===== config.mk =====
export PLATFORM = asap7
export DESIGN_NAME = rx_block_packer
export DESIGN_NICKNAME = d
export VERILOG_FILES = /design/src/rtl/rx_block_packer_pkg.sv /design/src/rtl/rx_idle_timer.sv /design/src/rtl/rx_block_packer.sv
export SDC_FILE = /design/constraint.sdc
export NUM_CORES = 1
export LEC_CHECK = 0
export ABC_AREA = 1
export BUFFER_PORTS_ARGS = -buffer_cell BUFx2_ASAP7_75t_R
export CORE_UTILIZATION = 40
export CORNER = TC
export DETAILED_ROUTE_END_ITERATION = 16
export MAX_ROUTING_LAYER = M5
export PLACE_DENSITY = 0.58
export SETUP_SLACK_MARGIN = 15.0
export SLEW_MARGIN = 20
export SYNTH_ARGS = -nofsm -noshare
export SYNTH_HDL_FRONTEND = slang
export SYNTH_SLANG_ARGS = --single-unit

===== constraint.sdc =====
# times in ps, capacitances in fF
create_clock -name clk_100MHz -period 760 [get_ports clk_100MHz]
set_input_delay 114 -clock clk_100MHz [delete_from_list [all_inputs] [get_ports clk_100MHz]]
set_output_delay 114 -clock clk_100MHz [all_outputs]
set_load 10 [all_outputs]

===== src/rtl/rx_block_packer_pkg.sv =====
// rx_block_packer_pkg
//   Definitions shared by the UART receive and transmit paths.
//   - Byte and block geometry. Byte lane 0 is the most-significant byte of a block.
//     The transmit byte FIFO uses the same byte order.
//   - The receive packer state encoding.
//   - The idle timeout for a 100 MHz system clock.
//   - A helper that maps a byte lane to its most-significant bit position.
package rx_block_packer_pkg;

  localparam int RX_DATA_SIZE      = 8;
  localparam int RX_WORDS          = 8;
  localparam int RX_BLOCK_W        = RX_DATA_SIZE * RX_WORDS;
  // 100 ms at 100 MHz.
  localparam int RX_TIMEOUT_100MHZ = 10_000_000;

  typedef enum logic {
    COLLECT = 1'b0,
    FULL    = 1'b1
  } pack_state_e;

  // Returns the MSB index of a byte lane. Lane 0 sits at the top of the block.
  function automatic int lane_msb(input int lane, input int data_size, input int words);
    return (words - lane) * data_size - 1;
  endfunction

endpackage


===== src/rtl/rx_idle_timer.sv =====
// rx_idle_timer
//   Idle counter for the receive packer. The counter is cleared to 0.
//   - It advances on every cycle that enable is high.
//   - When it reaches its terminal value, it gives a one-cycle expired pulse
//     and returns to 0.
//   - clear has priority over enable.
// Ports
//   clk_100MHz  in  system clock
//   reset       in  synchronous active-high reset
//   clear       in  return counter to 0 (a byte was accepted)
//   enable      in  count this cycle (partial block pending, no byte)
//   expired     out combinational pulse in the terminal cycle
module rx_idle_timer
  import rx_block_packer_pkg::*;
#(
  parameter int TIMEOUT_CYCLES = RX_TIMEOUT_100MHZ
) (
  input  logic clk_100MHz,
  input  logic reset,
  input  logic clear,
  input  logic enable,
  output logic expired
);

  localparam int CNT_W = (TIMEOUT_CYCLES > 2) ? $clog2(TIMEOUT_CYCLES) : 1;
  // The terminal value is TIMEOUT_CYCLES-2. The parent registers the expiry,
  // so the visible drop pulse lands exactly TIMEOUT_CYCLES cycles after
  // the last accepted byte.
  localparam logic [CNT_W-1:0] TERM = CNT_W'(TIMEOUT_CYCLES - 2);

  logic [CNT_W-1:0] cnt_q;
  logic [CNT_W-1:0] cnt_d;

  always_comb begin
    cnt_d   = cnt_q;
    expired = 1'b0;
    if (clear) begin
      cnt_d = '0;
    end else if (enable) begin
      if (cnt_q == TERM) begin
        cnt_d   = '0;
        expired = 1'b1;
      end else begin
        cnt_d = cnt_q + CNT_W'(1);
      end
    end
  end

  always_ff @(posedge clk_100MHz) begin
    if (reset) begin
      cnt_q <= '0;
    end else begin
      cnt_q <= cnt_d;
    end
  end

endmodule


===== src/rtl/rx_block_packer.sv =====
// rx_block_packer
//   Packs bytes from the UART receiver into one block for the decryption core.
//   - The first byte received becomes the most-significant byte of the block.
//   - A completed block is held until the consumer takes it.
//   - A byte that arrives while a block is held and not released is dropped.
//     The sticky overrun flag is then set.
//   - A partial block is discarded after an idle timeout.
// Ports
//   clk_100MHz    in  system clock
//   reset         in  synchronous active-high reset
//   rx_data       in  received byte
//   rx_valid      in  one-cycle strobe qualifying rx_data
//   block_ready   in  consumer accepts block_out this cycle
//   block_out     out assembled block (registered)
//   block_valid   out block_out holds a complete, unacknowledged block
//   byte_count    out bytes collected in the current partial block
//   overrun       out sticky; a byte was dropped because the block was held
//   partial_drop  out one-cycle pulse; a partial block timed out
//
// state   | meaning
// --------+--------------------------------------------------------------
// COLLECT | accepting bytes into lane byte_count
// FULL    | block complete, block_valid=1, waiting for block_ready
module rx_block_packer
  import rx_block_packer_pkg::*;
#(
  parameter int DATA_SIZE      = RX_DATA_SIZE,
  parameter int WORDS          = RX_WORDS,
  parameter int TIMEOUT_CYCLES = RX_TIMEOUT_100MHZ
) (
  input  logic                         clk_100MHz,
  input  logic                         reset,
  input  logic [DATA_SIZE-1:0]         rx_data,
  input  logic                         rx_valid,
  input  logic                         block_ready,
  output logic [DATA_SIZE*WORDS-1:0]   block_out,
  output logic                         block_valid,
  output logic [$clog2(WORDS)-1:0]     byte_count,
  output logic                         overrun,
  output logic                         partial_drop
);

  localparam int BLOCK_W = DATA_SIZE * WORDS;
  localparam int CNT_W   = $clog2(WORDS);
  localparam logic [CNT_W-1:0] LAST_LANE = CNT_W'(WORDS - 1);

  pack_state_e        state_q, state_d;
  logic [CNT_W-1:0]   byte_count_q, byte_count_d;
  logic [BLOCK_W-1:0] block_q, block_d;
  logic               overrun_q, overrun_d;
  logic               partial_drop_q, partial_drop_d;

  logic accept;
  logic last_byte;
  logic idle_en;
  logic expired;

  // State register.
  always_ff @(posedge clk_100MHz) begin
    if (reset) begin
      state_q <= COLLECT;
    end else begin
      state_q <= state_d;
    end
  end

  // Next-state logic. A release and a new block completion in the same
  // cycle can only happen when WORDS is 1. It is still handled.
  always_comb begin
    state_d = state_q;
    unique case (state_q)
      COLLECT: if (last_byte) state_d = FULL;
      FULL:    if (block_ready) state_d = last_byte ? FULL : COLLECT;
    endcase
  end

  // Outputs and control decoded from the current state.
  // In FULL, a strobe is taken only when the held block leaves in the same
  // cycle. That gives zero-bubble back-to-back blocks.
  always_comb begin
    block_valid = (state_q == FULL);
    accept      = rx_valid && ((state_q == COLLECT) || block_ready);
    last_byte   = accept && (byte_count_q == LAST_LANE);
    idle_en     = (state_q == COLLECT) && (byte_count_q != '0) && !rx_valid;
  end

  rx_idle_timer #(
    .TIMEOUT_CYCLES (TIMEOUT_CYCLES)
  ) u_idle_timer (
    .clk_100MHz (clk_100MHz),
    .reset      (reset),
    .clear      (accept),
    .enable     (idle_en),
    .expired    (expired)
  );

  // Datapath next values. byte_count is always 0 in FULL, so a byte taken
  // on release lands in lane 0 of the next block.
  always_comb begin
    block_d        = block_q;
    byte_count_d   = byte_count_q;
    overrun_d      = overrun_q;
    partial_drop_d = 1'b0;

    if (accept) begin
      block_d[lane_msb(int'(byte_count_q), DATA_SIZE, WORDS) -: DATA_SIZE] = rx_data;
      byte_count_d = last_byte ? '0 : byte_count_q + CNT_W'(1);
    end else if (expired) begin
      // Stale lanes stay in place; the next block overwrites them.
      byte_count_d   = '0;
      partial_drop_d = 1'b1;
    end

    if (rx_valid && !accept) begin
      overrun_d = 1'b1;
    end
  end

  always_ff @(posedge clk_100MHz) begin
    if (reset) begin
      byte_count_q   <= '0;
      block_q        <= '0;
      overrun_q      <= 1'b0;
      partial_drop_q <= 1'b0;
    end else begin
      byte_count_q   <= byte_count_d;
      block_q        <= block_d;
      overrun_q      <= overrun_d;
      partial_drop_q <= partial_drop_d;
    end
  end

  assign block_out    = block_q;
  assign byte_count   = byte_count_q;
  assign overrun      = overrun_q;
  assign partial_drop = partial_drop_q;

endmodule

# After elaboration in Yosys (flattened, before gate mapping)
# Cells that the tools add are included.
word_totals:
  output_inout_bits: 70
  reg_bits: 94
classes:
  add_sub_neg: 5
  n_mux: 12
  shifts: 2
  n_eq_ne: 2
  n_reduce_logical: 11
  bitwise: 1
ops:
  columns: ["op", "count"]
  rows:
  - ["8-bit by 33-bit variable shift with 71-bit output, first input constant", 1]
  - ["8-bit by 33-bit indexed part select with 71-bit output", 1]
  - ["64-bit bitwise mux", 1]
  - ["9-bit negator with 33-bit output", 1]
  - ["24-bit by 1-bit adder with 24-bit output, second input constant", 1]
  - ["24-bit equality test, second input constant", 1]
  - ["24-bit two-way mux", 1]
  - ["3-bit two-way mux", 3]
  - ["8-bit by 2-bit subtractor with 9-bit output, second input constant", 1]
  - ["1-bit two-way mux", 6]
  - ["1-bit logical AND", 5]
  - ["4-bit by 3-bit subtractor with 5-bit output, first input constant", 1]
  - ["3-bit by 1-bit adder with 3-bit output, second input constant", 1]
  - ["3-bit equality test, second input constant", 1]
  - ["3-bit nonzero test", 1]
  - ["1-bit zero test", 2]
  - ["1-bit one-hot mux with 2 select lines", 1]
  - ["2-bit nonzero test", 1]
  - ["2-bit OR reduction", 1]
  - ["1-bit logical OR", 1]
  - ["1-bit inverter", 1]

# Logic depth before layout (Yosys ltp)
logic_depth:
  ltp_word: 7
  depth_mapped: 9
  depth_no_buf: 9

# By module
# From an unflattened synthesis, not the netlist that was laid out.
unflattened:
  hier_cells: 639
  area_unflattened_um2: 82.085
modules_own_cells:
  columns: ["module", "area_per_inst_um2", "cells_per_inst", "seq_area_each_um2", "instances"]
  rows:
  - ["rx_block_packer", 57.678, 434, 20.412, 1]
  - ["rx_idle_timer", 24.407, 205, 6.998, 1]

# Worst setup path after synthesis
# OpenSTA, ideal clock, no wires.
synth_path:
  path_kind: "in2reg"
  startpoint: "input block_ready"
  endpoint: "register block_q[34], in the netlist block_out[34]"
  setup_ps: 6.8
  stages: 7
  required_time_ps: 753.2
  n_path_buf: 2
  arrival_time_ps: 309.2
  setup_slack_ps: 444.0
  cell_sequence: "NOR2x1 NOR2x1 BUFx3 NAND3x1 BUFx3 NAND2x1 OA211x2"
synth_between:
  elab_chain_len: 2
synth_rtl:
  columns: ["item", "line_no", "text"]
  rows:
  - ["from (decl)", "rx_block_packer.sv:35", "input logic block_ready,"]
  - ["1-bit logical OR", "rx_block_packer.sv:82", "accept = rx_valid && ((state_q == COLLECT) || block_ready);"]
  - ["1-bit logical AND", "rx_block_packer.sv:82", null]
  - ["to (signal assigned)", "rx_block_packer.sv:127", "block_q <= block_d;"]
  - ["to (decl)", "rx_block_packer.sv:49", "logic [BLOCK_W-1:0] block_q, block_d;"]
# Every way passes these cells.
# A chain may end at the register's enable or synchronous reset.

# Final worst setup path
layout_path:
  startpoint: "input block_ready"
  endpoint: "register u_idle_timer.cnt_q[15]"
layout_between:
  elab_chain_len: 3
layout_rtl:
  columns: ["item", "line_no", "text"]
  rows:
  - ["1-bit logical OR", "rx_block_packer.sv:82", null]
  - ["1-bit logical AND", "rx_block_packer.sv:82", null]
  - ["2-bit OR reduction (no line)", null, null]
  - ["to (signal assigned)", "rx_idle_timer.sv:53", "cnt_q <= cnt_d;"]
  - ["to (decl)", "rx_idle_timer.sv:31", "logic [CNT_W-1:0] cnt_q;"]
# Every way passes these cells.

==> key figures <==
Run status
  • Status: finished, final reports clean

Route
  • Wire per inst: 1.81 µm
  • Antenna-violating nets left: 0
  • WL M4: 85 µm
  • Iteration-0 DRC Markers: 95
  • Routed wire length: 1240 µm
  • DR pass1 iterations: 4
  • M2 Wirelength: 553 µm
  • Via density: 6.30
  • M3 wire length: 536 µm
  • Drt drc: 0
  • Vias: 4,304

STA
  • Hold slack final: 66.2 ps
  • Slew HR: 51.5%
  • Endpoints failing setup: 0
  • Slew Viols, Final: 0
  • Final hold violation count: 0
  • Setup TNS: 0 ps
  • Clk_skew: 4.08 ps
  • Setup slack after layout: 369 ps
  • RSZ-0062 raised after global routing: false
  • Fmax: 2560 MHz
  • Final period utilization: 51.4%
  • Worst Tran Pin Value: 155 ps
  • Tmin final: 391 ps

Setup path
  • CP startpoint: block_ready
  • Crit Path Category: input port to flop
  • Critical Path Slowest Stage Cell: AOI21x1
  • Setup crit end kind: flop
  • Slowest stage delay, CP: 64 ps
  • Critical path arrival: 441 ps
  • Worst-path cell chain: BUFx2 > NOR2x1 > NOR2x1 > NOR2x2 > INVx1 > AOI21x1 > INVx1 > AOI21x1
  • R2R Path Start: block_valid
  • Required @ worst endpoint: 810 ps
  • Worst Path Max Fanout: 12
  • CP Launch Type: input port

Worst hold path
  • Worst hold start: reset
  • HP Class: input port to flop

Synthesis
  • Synth cell types: 28
  • Synth warn: 1
  • Area share of the largest cell type after synthesis: 42.1%
  • Netlist Area Pre-Place: 65.2 µm²
  • Register area share after synthesis: 42.1%
  • Synth area leaders: DFFHQNx1, NAND2x1, OA211x2, NOR2x1, INVx1
  • Post-synthesis net count: 529
  • Mapped Cells: 517
  • Synthesized flop and latch total: 94
  • Mean Syn Cell Area: 0.126 µm²
  • Yosys top cell by area: DFFHQNx1

Power and ir drop
  • Leak pwr: 0.0663 µW
  • Flop pwr share: 54.4%
  • Switching part of the total: 27.5%
  • Int Pwr: 203 µW
  • P_sw: 77.2 µW
  • Clk pwr share: 33.4%
  • Combinational share of power: 12.3%
  • Power per Cell Area: 3800 nW/µm²
  • Peak VDD IR: 1.33 mV

Clock tree
  • Clk sinks: 94
  • Clk root buf: BUFx4
  • H-tree Lvls: 3
  • Setup bufs post-CTS: 0
  • Post-CTS sizing: 0
  • Clock slew at reported path FFs: 27 ps
  • Clk buf depth: 2
  • Clk Latency, worst-skew pair: 65 ps
  • TritonCTS clock tree: done
  • CTS Hold Bufs: 0
  • TritonCTS Buffers: 9

Placement
  • Gpl congestion: 0.592
  • Dpl ws: 299 ps
  • Port Buf Inserts: 81
  • Post-DP HPWL: 903 µm

Floorplanning
  • Std-Cell Rows: 46
  • Die Y: 14.8 µm
  • # IOs: 82
  • Die width: 14.8 µm
  • Core Region: 158 µm²
  • Die area: 218 µm²
  • Starting Density: 41.3%

Final layout
  • Final core occ: 46.8%
  • Share of layout cells above drive strength 1: 32.8%
  • Layout Nets: 599
  • Area Overhead vs Synth: 13.3%
  • Diodes inserted: 0

GRT
  • Vias in the first global route: 4,045
  • Largest net degree at the start of global routing: 68
  • Global-route wire length before repair: 1970 µm
  • Overall Global Routing Usage: 9.37%
  • Gr ovfl total: 0

Flow run
  • Max-Cap Viols: 0
## final timing paths
path	endpoint	slack, ps	cells past startpoint
min	byte_count[1]	66	2
max reg2reg	u_idle_timer.cnt_q[15]	371	7
min reg2reg	u_idle_timer.cnt_q[7]	70	1
max	u_idle_timer.cnt_q[15]	369	8
## Yosys cell counts
master and instances:
AND2x2 9, AND3x1 3, AND3x2 2, AND3x4 5
AND4x1 4, AO21x1 5, AOI21x1 10, BUFx2 14
BUFx3 7, BUFx6f 2, DFFHQNx1 94, INVx1 88
INVx2 3, INVx4 1, INVx6 1, NAND2x1 107
NAND2x2 1, NAND3x1 6, NOR2x1 52, NOR2x2 3
NOR3x1 5, NOR3x2 2, OA211x2 64, OA21x2 3
OAI21x1 12, OR2x2 2, OR3x1 11, XOR2x2 1
## routing by layer
layer	GRT usage [%]	share of wire, %
M7	-	0
M6	-	0
M5	3.59	4.9
M4	2.07	6.9
M3	12.7	43
M2	17.2	45
## per-stage QoR
stage | area [µm²] | total power [µW] | cells
after global placement | 71.9 | 193 | 668
after floorplan | 65.2 | 186 | 517
after detailed placement | 71.9 | 193 | 668
after CTS | 73.8 | 283 | 683
after global routing | 73.8 | 288 | 683
final | 73.8 | 280 | 683
## power groups by stage
stage          sequential, µW  clock, µW  combinational, µW
2_1_floorplan             159          0               27.6
3_3_place_gp              159          0               34.4
3_5_place_dp              159          0               34.5
4_1_cts                   152       95.5               34.7
5_1_grt                   153        100               35.8
6_report                  152       93.6               34.4
## area by class of cell
class	instances	area (µm²)
Tap cell	92	2.68
Timing Repair Buffer	82	5.99
Fill cell	843	83.8
Inverter	93	4.23
Multi-Input combinational cell	307	31.6
Sequential cell	94	27.4
Clock inverter	3	0.292
Clock buffer	12	1.63
## state kept, by name, summed over array words and instances, names as in the netlist
register / count
block_out: 64
u_idle_timer.cnt_q: 24
byte_count: 3
block_valid: 1
overrun: 1
partial_drop: 1
## cells by family after synthesis
logic type	Yosys count	synth area share, %
AO/OA/AOI/OAI	94	16.5
XOR/XNOR	1	0.246
buffers and inverters	116	9.44
flip-flops	94	42.1
AND/OR/NAND/NOR	212	31.7
## critical path: cells and delay by family
kind / cells / cell delay (ps)
AND/OR/NAND/NOR: 3 / 137
buffers and inverters: 3 / 98
AO/OA/AOI/OAI: 2 / 85
## cell usage in the layout (no fill, tap or decap), drive strengths merged
cell    instances
INV            96
AOI21          10
XOR2            1
OA21            3
OA211          64
BUF            94
AND4            4
OAI21          12
AND2            9
OR2             2
AND3           10
NOR2           55
NOR3            7
NAND2         108
AO21            5
NAND3           6
OR3            11
DFFHQN         94
Power figures use the tool's default switching activity.
